--- src/rtl/ps2_mouse_init.sv ---
// ps2_mouse_init: host-side PS/2 mouse bring-up sequencer.
// Sends FF (reset), checks FA/AA/00, sends F4 (enable streaming) and checks FA.
// After that, good receive bytes are forwarded to the packet decoder.
// A bad byte, a receive error or a timeout restarts the sequence, up to
// MAX_RETRY times; after that the block parks in S_ERROR.
// Optional macro PS2_SET_RATE_EN adds F3 / 64 (100 samples/s) between the
// ID check and the enable command. Each of these has its own TX wait and FA check.
module ps2_mouse_init #(
  parameter logic [25:0] TIMEOUT_CYC = 26'd50_000_000,
  parameter logic [1:0]  MAX_RETRY   = 2'd3
) (
  input  logic       clk_sys,
  input  logic       rst_n,
  input  logic       start,
  output logic       tx_wr_en,
  output logic [7:0] tx_wr_data,
  input  logic       tx_wr_done,
  input  logic       rx_vld,
  input  logic [7:0] rx_data,
  input  logic       rx_err,
  output logic       init_done,
  output logic       init_err,
  output logic       stream_vld,
  output logic [7:0] stream_data,
  output logic [1:0] retry_cnt
);

  typedef enum logic [4:0] {
    S_IDLE, S_SEND_RST, S_TXW_RST, S_ACK_RST, S_BAT, S_ID,
`ifdef PS2_SET_RATE_EN
    S_SEND_SR, S_TXW_SR, S_ACK_SR, S_SEND_RT, S_TXW_RT, S_ACK_RT,
`endif
    S_SEND_EN, S_TXW_EN, S_ACK_EN, S_DONE, S_ERROR
  } state_t;

  state_t      state_q, state_d, ok_state;
  logic [25:0] tmo_q;
  logic [1:0]  retry_q, retry_d;
  logic        done_q, done_d, err_q, err_d;
  logic        svld_q, svld_d;
  logic [7:0]  sdata_q, sdata_d;
  logic        txen_q, send_d;
  logic [7:0]  txdata_q, cmd_d;
  logic        txw, rxc, tmo_hit, fail;
  logic [7:0]  exp_byte;

  // Next-state logic. Each wait state names the event it waits for and the
  // state it moves to on success. Failure handling is shared by all wait states.
  always_comb begin
    state_d  = state_q;
    retry_d  = retry_q;
    done_d   = done_q;
    err_d    = err_q;
    svld_d   = 1'b0;
    sdata_d  = sdata_q;
    txw      = 1'b0;
    rxc      = 1'b0;
    fail     = 1'b0;
    exp_byte = 8'h00;
    ok_state = state_q;
    case (state_q)
      S_IDLE:     state_d = S_SEND_RST;
      S_SEND_RST: state_d = S_TXW_RST;
      S_TXW_RST:  begin txw = 1'b1; ok_state = S_ACK_RST; end
      S_ACK_RST:  begin rxc = 1'b1; exp_byte = 8'hFA; ok_state = S_BAT; end
      S_BAT:      begin rxc = 1'b1; exp_byte = 8'hAA; ok_state = S_ID; end
`ifdef PS2_SET_RATE_EN
      S_ID:       begin rxc = 1'b1; exp_byte = 8'h00; ok_state = S_SEND_SR; end
      S_SEND_SR:  state_d = S_TXW_SR;
      S_TXW_SR:   begin txw = 1'b1; ok_state = S_ACK_SR; end
      S_ACK_SR:   begin rxc = 1'b1; exp_byte = 8'hFA; ok_state = S_SEND_RT; end
      S_SEND_RT:  state_d = S_TXW_RT;
      S_TXW_RT:   begin txw = 1'b1; ok_state = S_ACK_RT; end
      S_ACK_RT:   begin rxc = 1'b1; exp_byte = 8'hFA; ok_state = S_SEND_EN; end
`else
      S_ID:       begin rxc = 1'b1; exp_byte = 8'h00; ok_state = S_SEND_EN; end
`endif
      S_SEND_EN:  state_d = S_TXW_EN;
      S_TXW_EN:   begin txw = 1'b1; ok_state = S_ACK_EN; end
      S_ACK_EN:   begin rxc = 1'b1; exp_byte = 8'hFA; ok_state = S_DONE; end
      S_DONE: begin
        // A byte that arrives with start is dropped; the stream is being torn down.
        if (start) begin
          state_d = S_SEND_RST;
          done_d  = 1'b0;
          retry_d = 2'd0;
        end else if (rx_vld && !rx_err) begin
          svld_d  = 1'b1;
          sdata_d = rx_data;
        end
      end
      S_ERROR: begin
        if (start) begin
          state_d = S_SEND_RST;
          err_d   = 1'b0;
          retry_d = 2'd0;
        end
      end
      default: state_d = S_IDLE;
    endcase

    // A timeout counts only when no qualifying event arrives in the same cycle.
    tmo_hit = (txw || rxc) && (tmo_q == TIMEOUT_CYC - 26'd1);
    if (txw) begin
      if (tx_wr_done)   state_d = ok_state;
      else if (tmo_hit) fail = 1'b1;
    end
    if (rxc) begin
      if (rx_vld) begin
        if (!rx_err && rx_data == exp_byte) state_d = ok_state;
        else                                fail = 1'b1;
      end else if (tmo_hit) begin
        fail = 1'b1;
      end
    end

    if (fail) begin
      if (retry_q < MAX_RETRY) begin
        retry_d = retry_q + 2'd1;
        state_d = S_SEND_RST;
      end else begin
        state_d = S_ERROR;
        err_d   = 1'b1;
      end
    end

    if (state_d == S_DONE && state_q != S_DONE) done_d = 1'b1;

    // The write strobe is registered so that it is high exactly while in S_SEND_*.
    send_d = 1'b1;
    cmd_d  = txdata_q;
    case (state_d)
      S_SEND_RST: cmd_d = 8'hFF;
`ifdef PS2_SET_RATE_EN
      S_SEND_SR:  cmd_d = 8'hF3;
      S_SEND_RT:  cmd_d = 8'h64;
`endif
      S_SEND_EN:  cmd_d = 8'hF4;
      default:    send_d = 1'b0;
    endcase
  end

  // State, timeout counter and registered outputs.
  always_ff @(posedge clk_sys or negedge rst_n) begin
    if (!rst_n) begin
      state_q  <= S_IDLE;
      tmo_q    <= '0;
      retry_q  <= 2'd0;
      done_q   <= 1'b0;
      err_q    <= 1'b0;
      svld_q   <= 1'b0;
      sdata_q  <= 8'h00;
      txen_q   <= 1'b0;
      txdata_q <= 8'h00;
    end else begin
      state_q  <= state_d;
      retry_q  <= retry_d;
      done_q   <= done_d;
      err_q    <= err_d;
      svld_q   <= svld_d;
      sdata_q  <= sdata_d;
      txen_q   <= send_d;
      txdata_q <= cmd_d;
      if (state_d != state_q) tmo_q <= '0;
      else if (txw || rxc)    tmo_q <= tmo_q + 26'd1;
    end
  end

  assign tx_wr_en    = txen_q;
  assign tx_wr_data  = txdata_q;
  assign init_done   = done_q;
  assign init_err    = err_q;
  assign stream_vld  = svld_q;
  assign stream_data = sdata_q;
  assign retry_cnt   = retry_q;

endmodule
--- config.mk ---
export PLATFORM = ihp-sg13g2
export DESIGN_NAME = ps2_mouse_init
export DESIGN_NICKNAME = d
export VERILOG_FILES = /design/src/rtl/ps2_mouse_init.sv
export SDC_FILE = /design/constraint.sdc
export NUM_CORES = 1
export LEC_CHECK = 0
export ABC_AREA = 0
export BUFFER_PORTS_ARGS = -buffer_cell sg13g2_buf_2
export CAP_MARGIN = 25
export CELL_PAD_IN_SITES_DETAIL_PLACEMENT = 2
export CELL_PAD_IN_SITES_GLOBAL_PLACEMENT = 2
export CORE_ASPECT_RATIO = 1.4
export CORE_UTILIZATION = 37
export CTS_BUF_LIST = sg13g2_buf_2
export CTS_CLUSTER_SIZE = 4
export DETAILED_ROUTE_END_ITERATION = 12
export PLACE_DENSITY_LB_ADDON = 0.12
export SLEW_MARGIN = 0
export SYNTH_ARGS = -nofsm -noshare
export SYNTH_HDL_FRONTEND = slang
export SYNTH_SLANG_ARGS = --single-unit
--- constraint.sdc ---
create_clock -name clk_sys -period 1.75 [get_ports clk_sys]
set_clock_uncertainty 0.15 [all_clocks]
set_input_delay 0.0875 -clock clk_sys [delete_from_list [all_inputs] [get_ports clk_sys]]
set_output_delay 0.0875 -clock clk_sys [all_outputs]
set_load 0.1 [all_outputs]
==> flow_metrics.tcl, run 1 <==
set metrics [dict create \
    reg2reg_to "tmo_q[2]" \
    dpl.cell_count 442 \
    start_util 0.3786 \
    areaGrowthSynthToFinish_pct 34.24 \
    grt_pass1_vias 3102 \
    min_to "init_done" \
    cts_tree "built" \
    grt_pass1_wl_mm 21.77 \
    critPathMaxFanout 6 \
    cts-root-buf "buf_2" \
    worst_slew_pin_slew_ns 0.2484 \
    crit_path_end_kind "register" \
    drv_fanout 0 \
    total_power_uw 6601 \
    min_path_type "input port to register" \
    synth-seq-cells 46 \
    pin_count 36 \
    antenna_cells 0 \
    yosysTopAreaCell "dfrbpq_1" \
    cts.clk_slew.worst_paths_ns 0.09 \
    worstPathRequired_ns 1.72 \
    setup_viol 31 \
    antenna_found_initial 0 \
    setup_tns_ns -7.591 \
    drtIter0Drc 118 \
    dp_hpwl_mm 10.48 \
    cap_viol_max_count 0 \
    final_area_sq_mm 0.007200 \
    slew_violations 0 \
    cts_buffers 9 \
    min-delay-start "start" \
    grt_setup_unrepaired "yes" \
    dr.pass1.iters 4 \
    ant_nets 0 \
    placed_area_sq_mm 0.006354 \
    ys_top_cells_by_count "dfrbpq_1 (46), nand2_1 (22), nor4_2 (22), nor2_1 (16), o21ai_1 (16)" \
    gr-total-overflow 0 \
    critPathBufInv 4 \
    synth_fp_nets 313 \
    violations "negative setup slack" \
    synth-main-ff-cell "dfrbpq_1" \
    critical_path_arrival_ns 2.02 \
    post-route-util 0.5083 \
    power_leakage_uw 0.4670 \
    post_drt_wl_per_cell_um 28.74 \
    path_class "register to register" \
    dieArea_sq_mm 0.02427 \
    nWellTaps 0 \
    yosysSeqAreaShare 0.4202 \
    vias 2798 \
    period_minus_slack_ns 2.049 \
    critPathTopFamily "buffers and inverters" \
    drive_above_1_share 0.2881 \
    crit_path_max_incr_delay_ns 0.27 \
    yosys-top-cells-area "dfrbpq_1 (42%), nor4_2 (8.9%), xor2_1 (4.1%), mux2_1 (3.7%), xnor2_1 (3.5%)" \
    fmax_mhz 488.2 \
    cts.sinks 46 \
    synth_cell_types 38 \
    clkLatencyLatePin_ns 0.28 \
    drc_errors 0 \
    htreeDepth 3 \
    whs_path_depth 3 \
    routed_wl_mm 13.97 \
    yosysMostFrequentCell "dfrbpq_1" \
    clock_path_buffers 2 \
    critPathSlowestCell "dfrbpq_2" \
    setup_ws_ns -0.2985 \
    rows 37 \
    layout.nets 495 \
    worst-r2r-cell-count 13 \
    grt_max_degree 9 \
    die_width_um 136.8 \
    instances_no_fill 486 \
    avgSynthCellArea_sq_um 17.94 \
    peakVddDrop_uv 17500 \
    crit_top_cell "buf_8" \
    yosysWarnings 1 \
    gp_congestion 0.4627 \
    grt_use_total 0.08192 \
    r2r-start "state_q[2]" \
    r2r_slack_ns -0.30 \
    io_buffers 35 \
    finalHoldViolCount 0 \
    synth_cells 299 \
    synth_top_area_share 0.4202 \
    period_share 1.171 \
    synth_area_sq_mm 0.005363 \
    status "complete, but fails checks" \
    start_kind "register" \
    die_h_um 177.5 \
    cp_cell_sequence "buf_2, buf_8, mux2_1, nand3b_1, a21o_1, a21oi_2, a21o_2, mux2_2, xnor2_1, nand2_2, buf_8, buf_8, nor4_2" \
    powerDensity_mw_per_mm2 916.9 \
    via_per_inst 5.757 \
    core_sq_mm 0.01417 \
    timing.slew.headroom 0.9009 \
]
==> power breakdown <==
part	total, uW	switching (uW)	internal (uW)
combinational	4420	2310	2110
clock	421	261	160
sequential	1760	104	1650
total	6600	2670	3930
==> flip-flops by register name, indices dropped and copies added (netlist names) <==
name / count
init_done: 1
init_err: 1
retry_cnt: 2
state_q: 4
stream_data: 8
stream_vld: 1
tmo_q: 26
tx_wr_data: 2
tx_wr_en: 1
==> cell families (layout without fill, tap and decap cells) <==
kind of cell	count (synthesis)	after routing	synth area share
AO/OA/AOI/OAI	44	44	0.08793
XOR/XNOR	28	28	0.07578
AND/OR/NAND/NOR	135	135	0.2909
buffers and inverters	34	221	0.08424
multiplexers	12	12	0.04093
flip-flops	46	46	0.4202
==> layer usage <==
layer   global-route usage  wire, um
Metal2              0.2427      9269
Metal4                   0       337
Metal5                   0         0
Metal3             0.09967      4359
==> worst max-delay path by stage <==
| stage | depth (start not counted) | startpoint | endpoint |
|---|---|---|---|
| 2_1_floorplan | 11 | state_q[1] | tmo_q[12] |
| 3_3_place_gp | 13 | state_q[1] | tmo_q[24] |
| 3_5_place_dp | 12 | state_q[2] | tmo_q[23] |
| 6_report | 13 | state_q[2] | tmo_q[2] |
| 4_1_cts | 15 | state_q[2] | tmo_q[14] |
| 5_1_grt | 13 | state_q[2] | tmo_q[17] |
==> layout by cell type (no fill, tap or decap), drive strengths merged, types with 13 or more instances in the layout <==
| master | count |
|---|---|
| a21oi | 13 |
| nor2 | 16 |
| xnor2 | 13 |
| nand2 | 23 |
| buf | 198 |
| xor2 | 15 |
| o21ai | 16 |
| inv | 14 |
| dfrbpq | 46 |
| nor4 | 31 |
==> layout make-up <==
class	count	area, sq um
flip-flops and latches	46	2264
repair buffers	193	1958
inverters	12	65.32
fillers	928	6965
clock buffers	14	127.0
clock inverters	2	10.89
multi-input cells	219	2774
==> repair_timing <==
item | CTS | global route
pin swaps | 20 | 22
cloned | 0 | 0
resized for setup | 34 | 18
setup buffers | 18 | 7
hold endpoints to repair | 10 | 0
endpoints found under the setup margin | 31 | 33
hold buffers | 9 | 0
==> tightest hold or removal path, stage by stage <==
cell	delay, ns
buf_2	0.06
buf_1	0.17
a21oi_1	0.09
==> stage by stage <==
step / hold WS, ns / worst slack [ns]
floorplan: 0.009743 / -0.07874
global placement: 0.1338 / -0.1846
detailed placement: 0.1368 / -0.2947
CTS: 0.002272 / -0.2453
global route: 0.01085 / -0.4420
finish: 0.01008 / -0.2985
No activity file was read; power rests on OpenSTA's default activity.
==> inputs of run 2 (changes only) <==
--- a/config.mk
+++ b/config.mk
@@ -11,10 +11,12 @@
 export CELL_PAD_IN_SITES_DETAIL_PLACEMENT = 2
 export CELL_PAD_IN_SITES_GLOBAL_PLACEMENT = 2
 export CORE_ASPECT_RATIO = 1.4
+export CORE_MARGIN = 20
 export CORE_UTILIZATION = 37
 export CTS_BUF_LIST = sg13g2_buf_2
 export CTS_CLUSTER_SIZE = 4
 export DETAILED_ROUTE_END_ITERATION = 12
+export HOLD_SLACK_MARGIN = 0.1
 export PLACE_DENSITY_LB_ADDON = 0.12
 export SLEW_MARGIN = 0
 export SYNTH_ARGS = -nofsm -noshare
==> run 2 against run 1 <==
Against the previous run:
- the run still ends with negative setup slack unresolved
- global-route usage fell by 0.50 points
- sequential power is essentially flat
- die area rose by 6.6%
- routed wire length is 1.1% higher
- hold slack improved by 0.11 ns
- count of clock-buffer cells in the layout stayed put
- core utilization up 0.40 points
- largest power group unchanged
==> flow_metrics.tcl, run 2 (synthesis results as in run 1) <==
set metrics [dict create \
    critPathMaxFanout 7 \
    period_minus_slack_ns 2.012 \
    holdWs_ns 0.1168 \
    antenna_cells 0 \
    die_h_um 182.5 \
    top_register "tmo_q" \
    gp_congestion 0.4912 \
    grtUsagemetal2 0.2281 \
    dr.pass1.iters 4 \
    pin_count 36 \
    power_leakage_uw 0.4475 \
    grt_use_total 0.07687 \
    critPathBufInv 4 \
    drv_fanout 0 \
    slew_violations 0 \
    layout_common_cells "buf_1 (114), buf_2 (65), dfrbpq_1 (42), nor4_2 (25), nand2_1 (21)" \
    busiest_layer "Metal2" \
    drc_errors 0 \
    metal3_usage 0.09228 \
    instances_no_fill 488 \
    worstPathRequired_ns 1.73 \
    crit_path_end_kind "register" \
    final_common_cell "buf_1" \
    min_path_type "input port to register" \
    nWellTaps 0 \
    areaGrowthSynthToFinish_pct 31.63 \
    largest_reg_flops 26 \
    setup_ws_ns -0.2620 \
    rows 36 \
    finalHoldViolCount 0 \
    cp_cell_sequence "buf_1, nor2b_2, a22oi_1, and3_1, o21ai_1, buf_2, a21o_2, mux2_2, xnor2_1, nand2_2, buf_4, buf_8, nor4_2" \
    post-route-util 0.5122 \
    timing.slew.headroom 0.8965 \
    grt_max_degree 9 \
    gr-total-overflow 0 \
    routed_wl_mm 14.13 \
    total_power_uw 6223 \
    die_width_um 141.8 \
    cts.sinks 46 \
    antenna_found_initial 0 \
    post_drt_wl_per_cell_um 28.94 \
    fillCellCount 894 \
    crit_path_max_incr_delay_ns 0.25 \
    layout.nets 497 \
    io_buffers 35 \
    dp_hpwl_mm 10.57 \
    critPathTopFamily "simple AND/OR/NAND/NOR gates" \
    powerDensity_mw_per_mm2 881.5 \
    via_per_inst 5.789 \
    placed_area_sq_mm 0.006394 \
    core_sq_mm 0.01378 \
    cts.clk_slew.worst_paths_ns 0.08 \
    dpl.cell_count 438 \
    cts-root-buf "buf_2" \
    peakVddDrop_uv 9402 \
    setup_viol 30 \
    vias 2825 \
    critPathSlowestCell "dfrbpq_2" \
    drive_above_1_share 0.2807 \
    clock_path_buffers 2 \
    dieArea_sq_mm 0.02586 \
    start_kind "register" \
    grt_pass1_vias 2999 \
    htreeDepth 3 \
    ant_nets 0 \
    cts_tree "built" \
    status "complete, but fails checks" \
    grt_setup_unrepaired "yes" \
    drtIter0Drc 150 \
    fmax_mhz 497.0 \
    cap_viol_max_count 0 \
    use_metal4 0.003017 \
    violations "negative setup slack" \
    grt_pass1_wl_mm 21.83 \
    critical_path_arrival_ns 1.99 \
    final_area_sq_mm 0.007060 \
    worst_slew_pin_slew_ns 0.2595 \
    path_class "register to register" \
    clkLatencyLatePin_ns 0.27 \
    period_share 1.150 \
    start_util 0.3892 \
    cts_buffers 9 \
]
-- run 2: metal layers --
| layer | vias to the layer above | share of wire | wire (um) |
|---|---|---|---|
| Metal5 | - | 0 | 0 |
| Metal3 | 49 | 0.33 | 4650 |
| Metal1 | 1488 | - | - |
| Metal4 | 0 | 0.030 | 429 |
| Metal2 | 1288 | 0.64 | 9045 |
-- run 2: area by class of cell --
cell class                      count  area [sq um]  share of cell area
Multi-Input combinational cell    219          2725              0.3860
Sequential cell                    46          2261              0.3202
Timing Repair Buffer              195          1871              0.2650
Clock buffer                       14         127.0             0.01799
Inverter                           12         65.32            0.009252
Clock inverter                      2         10.89            0.001542
-- run 2: worst register-to-register path, stage delays in order (launching register included) --
cell      delay [ns]
dfrbpq_2        0.25
buf_1           0.10
nor2b_2         0.04
a22oi_1         0.14
and3_1          0.19
o21ai_1         0.07
buf_2           0.10
a21o_2          0.15
mux2_2          0.17
xnor2_1         0.12
nand2_2         0.09
buf_4           0.09
buf_8           0.09
nor4_2          0.14
-- run 2: metrics by stage --
step,worst slack [ns],setup TNS [ns]
floorplan,-0.07874,-1.661
global placement,-0.2639,-6.981
detailed placement,-0.3524,-9.183
CTS,-0.2358,-6.083
global route,-0.3755,-10.06
finish,-0.2620,-6.965
-- run 2: what timing repair did --
action                     in CTS  in global routing
setup endpoints to repair      31                 40
pin swaps                      16                 21
gates resized for setup        20                 12
hold endpoints to repair       24                  0
setup buffers                  18                 10
hold buffers                   10                  0
-- run 2: worst paths after layout --
| kind | startpoint | endpoint | cells after the start | slack [ns] |
|---|---|---|---|---|
| min in group asynchronous | rst_n | retry_cnt[0] | 2 | 0.27 |
| setup / recovery | state_q[2] | tmo_q[9] | 13 | -0.26 |
| max in group asynchronous | rst_n | tmo_q[17] | 4 | 0.68 |
| setup reg to reg | state_q[2] | tmo_q[9] | 13 | -0.26 |
| hold / removal | rx_err | stream_vld | 6 | 0.12 |
| hold reg to reg | init_done | init_done | 2 | 0.16 |
-- run 2: power breakdown --
group          switching [uW]  total, uW  internal (uW)
clock network             250        410            160
logic                    2250       4060           1810
registers                96.1       1750           1660
total                    2600       6220           3630
==> inputs of run 3 (changes only) <==
--- a/config.mk
+++ b/config.mk
@@ -10,7 +10,6 @@
 export CAP_MARGIN = 25
 export CELL_PAD_IN_SITES_DETAIL_PLACEMENT = 2
 export CELL_PAD_IN_SITES_GLOBAL_PLACEMENT = 2
-export CORE_ASPECT_RATIO = 1.4
 export CORE_MARGIN = 20
 export CORE_UTILIZATION = 37
 export CTS_BUF_LIST = sg13g2_buf_2
@@ -18,6 +17,7 @@
 export DETAILED_ROUTE_END_ITERATION = 12
 export HOLD_SLACK_MARGIN = 0.1
 export PLACE_DENSITY_LB_ADDON = 0.12
+export RECOVER_POWER = 25
 export SLEW_MARGIN = 0
 export SYNTH_ARGS = -nofsm -noshare
 export SYNTH_HDL_FRONTEND = slang
==> run 3 against run 2 <==
Against the previous run:
- the run still ends with negative setup slack unresolved
- flip-flop and latch count unchanged
- fmax decreased by 3.7%
- final area increased by 3.0%
- register-to-register slack got worse by 0.08 ns
- combinational power increased by 15%
- critical endpoint is now tmo_q[1]
- highest routed layer is now Metal5
==> flow_metrics.tcl, run 3 (synthesis results as in run 1) <==
set metrics [dict create \
    start_util 0.3814 \
    grt_setup_unrepaired "yes" \
    r2r_slack_ns -0.34 \
    critical_path_arrival_ns 2.07 \
    min-delay-start "start" \
    metal3_usage 0.1178 \
    drv_fanout 0 \
    routed-wl-metal3_mm 6.195 \
    multi_input_area_sq_mm 0.002740 \
    antenna_found_initial 0 \
    setup_tns_ns -8.545 \
    seq_area_sq_mm 0.002261 \
    layout_common_cells "buf_1 (124), buf_2 (66), dfrbpq_1 (42), nor4_2 (26), nand2_1 (19)" \
    fillCellCount 893 \
    dp_hpwl_mm 10.42 \
    layout.nets 508 \
    dpl.cell_count 440 \
    cts.sinks 46 \
    die_h_um 160.4 \
    areaGrowthSynthToFinish_pct 35.62 \
    drc_errors 0 \
    worst-r2r-cell-count 11 \
    final_common_cell "buf_1" \
    period_share 1.194 \
    core_sq_mm 0.01406 \
    worst_slew_pin_slew_ns 0.2570 \
    top_register "tmo_q" \
    dr.pass1.iters 4 \
    powerDensity_mw_per_mm2 938.3 \
    critPathLaunch "state_q[3]" \
    setup.worst_path.end "tmo_q[1]" \
    r2r-start "state_q[3]" \
    critPathMaxFanout 6 \
    io_buffers 35 \
    cts_buffers 9 \
    post-route-util 0.5173 \
    htreeDepth 3 \
    metal4_length_um 492 \
    clkLatencyLatePin_ns 0.28 \
    post_drt_wl_per_cell_um 28.96 \
    drtIter0Drc 153 \
    place_ws_ns -0.4511 \
    grtUsagemetal2 0.1888 \
    power_leakage_uw 0.4597 \
    setup_viol 31 \
    routed_wl_mm 14.45 \
    grt_use_total 0.07512 \
    drt-metal2-wl_mm 7.739 \
    finalHoldViolCount 0 \
    ant_nets 0 \
    largest_reg_flops 26 \
    cts_tree "built" \
    cts.clk_slew.worst_paths_ns 0.09 \
    vias 2983 \
    timing.slew.headroom 0.8975 \
    grt_max_degree 9 \
    peakVddDrop_uv 13790 \
    busiest_layer "Metal2" \
    path_class "register to register" \
    via_per_inst 5.978 \
    reg2reg_to "tmo_q[1]" \
    start_kind "register" \
    grt_pass1_vias 3265 \
    rows 31 \
    nWellTaps 0 \
    instances_no_fill 499 \
    min_path_type "input port to register" \
    cap_viol_max_count 0 \
    period_minus_slack_ns 2.090 \
    pin_count 36 \
    violations "negative setup slack" \
    drive_above_1_share 0.2846 \
    setup_ws_ns -0.3397 \
    crit_path_end_kind "register" \
    worstPathRequired_ns 1.73 \
    status "complete, but fails checks" \
    gr-total-overflow 0 \
    fmax_mhz 478.5 \
    clock_path_buffers 2 \
    grt_pass1_wl_mm 22.10 \
    dieArea_sq_mm 0.02573 \
    gp_congestion 0.5194 \
    use_metal4 0.002647 \
    slew_violations 0 \
    antenna_cells 0 \
    die_width_um 160.4 \
    cts-root-buf "buf_2" \
]
## run 3: metrics by stage
stage / instance area [sq um] / total power, uW / hold WS (ns)
2_1_floorplan: 5371 / 4222 / 0.009743
3_3_place_gp: 6494 / 5486 / 0.1384
3_5_place_dp: 6494 / 5590 / 0.1511
4_1_cts: 7147 / 6609 / 0.1285
5_1_grt: 7274 / 7168 / 0.1364
6_report: 7274 / 6825 / 0.1443
## run 3: cell type report
cell class                      instances  area share
Clock inverter                          2    0.001497
Multi-Input combinational cell        219      0.3767
Sequential cell                        46      0.3108
Inverter                               12    0.009479
Timing Repair Buffer                  206      0.2841
Clock buffer                           14     0.01746
## run 3: power by group
group | switching, uW | internal [uW] | total [uW]
clock network | 259 | 160 | 419
registers | 93.5 | 1650 | 1750
logic | 2380 | 2280 | 4660
## run 3: worst min path at each step
stage / to / slack [ns] / depth (start not counted)
after global placement: init_done / 0.14 / 2
after global routing: stream_data[1] / 0.14 / 5
final: stream_data[1] / 0.14 / 5
after detailed placement: stream_data[6] / 0.15 / 2
after CTS: stream_vld / 0.13 / 5
after floorplan: init_done / 0.01 / 1
## run 3: what timing repair did
action                                 in CTS  in global routing
pin swaps                                  30                 22
hold buffers                               10                  0
setup buffers                              31                 13
cloned                                      0                  0
endpoints found under the hold margin      16                  0
setup endpoints to repair                  33                 37
resized for setup                          20                 19
## run 3: worst max-delay path: stages, from the launching register on
cell and delay, ns:
dfrbpq_2 0.23, nor2b_2 0.14, a22oi_1 0.12, and3_1 0.13
nor2_1 0.12, o21ai_1 0.14, a221oi_1 0.24, and4_1 0.21
a221oi_1 0.05, buf_4 0.14, buf_8 0.10, nor4_1 0.16
## run 3: routing by layer
metal   up-vias  part of all wire
Metal1     1495                 -
Metal2     1411              0.54
Metal3       75              0.43
Metal4        2             0.034
Metal5        -            0.0015
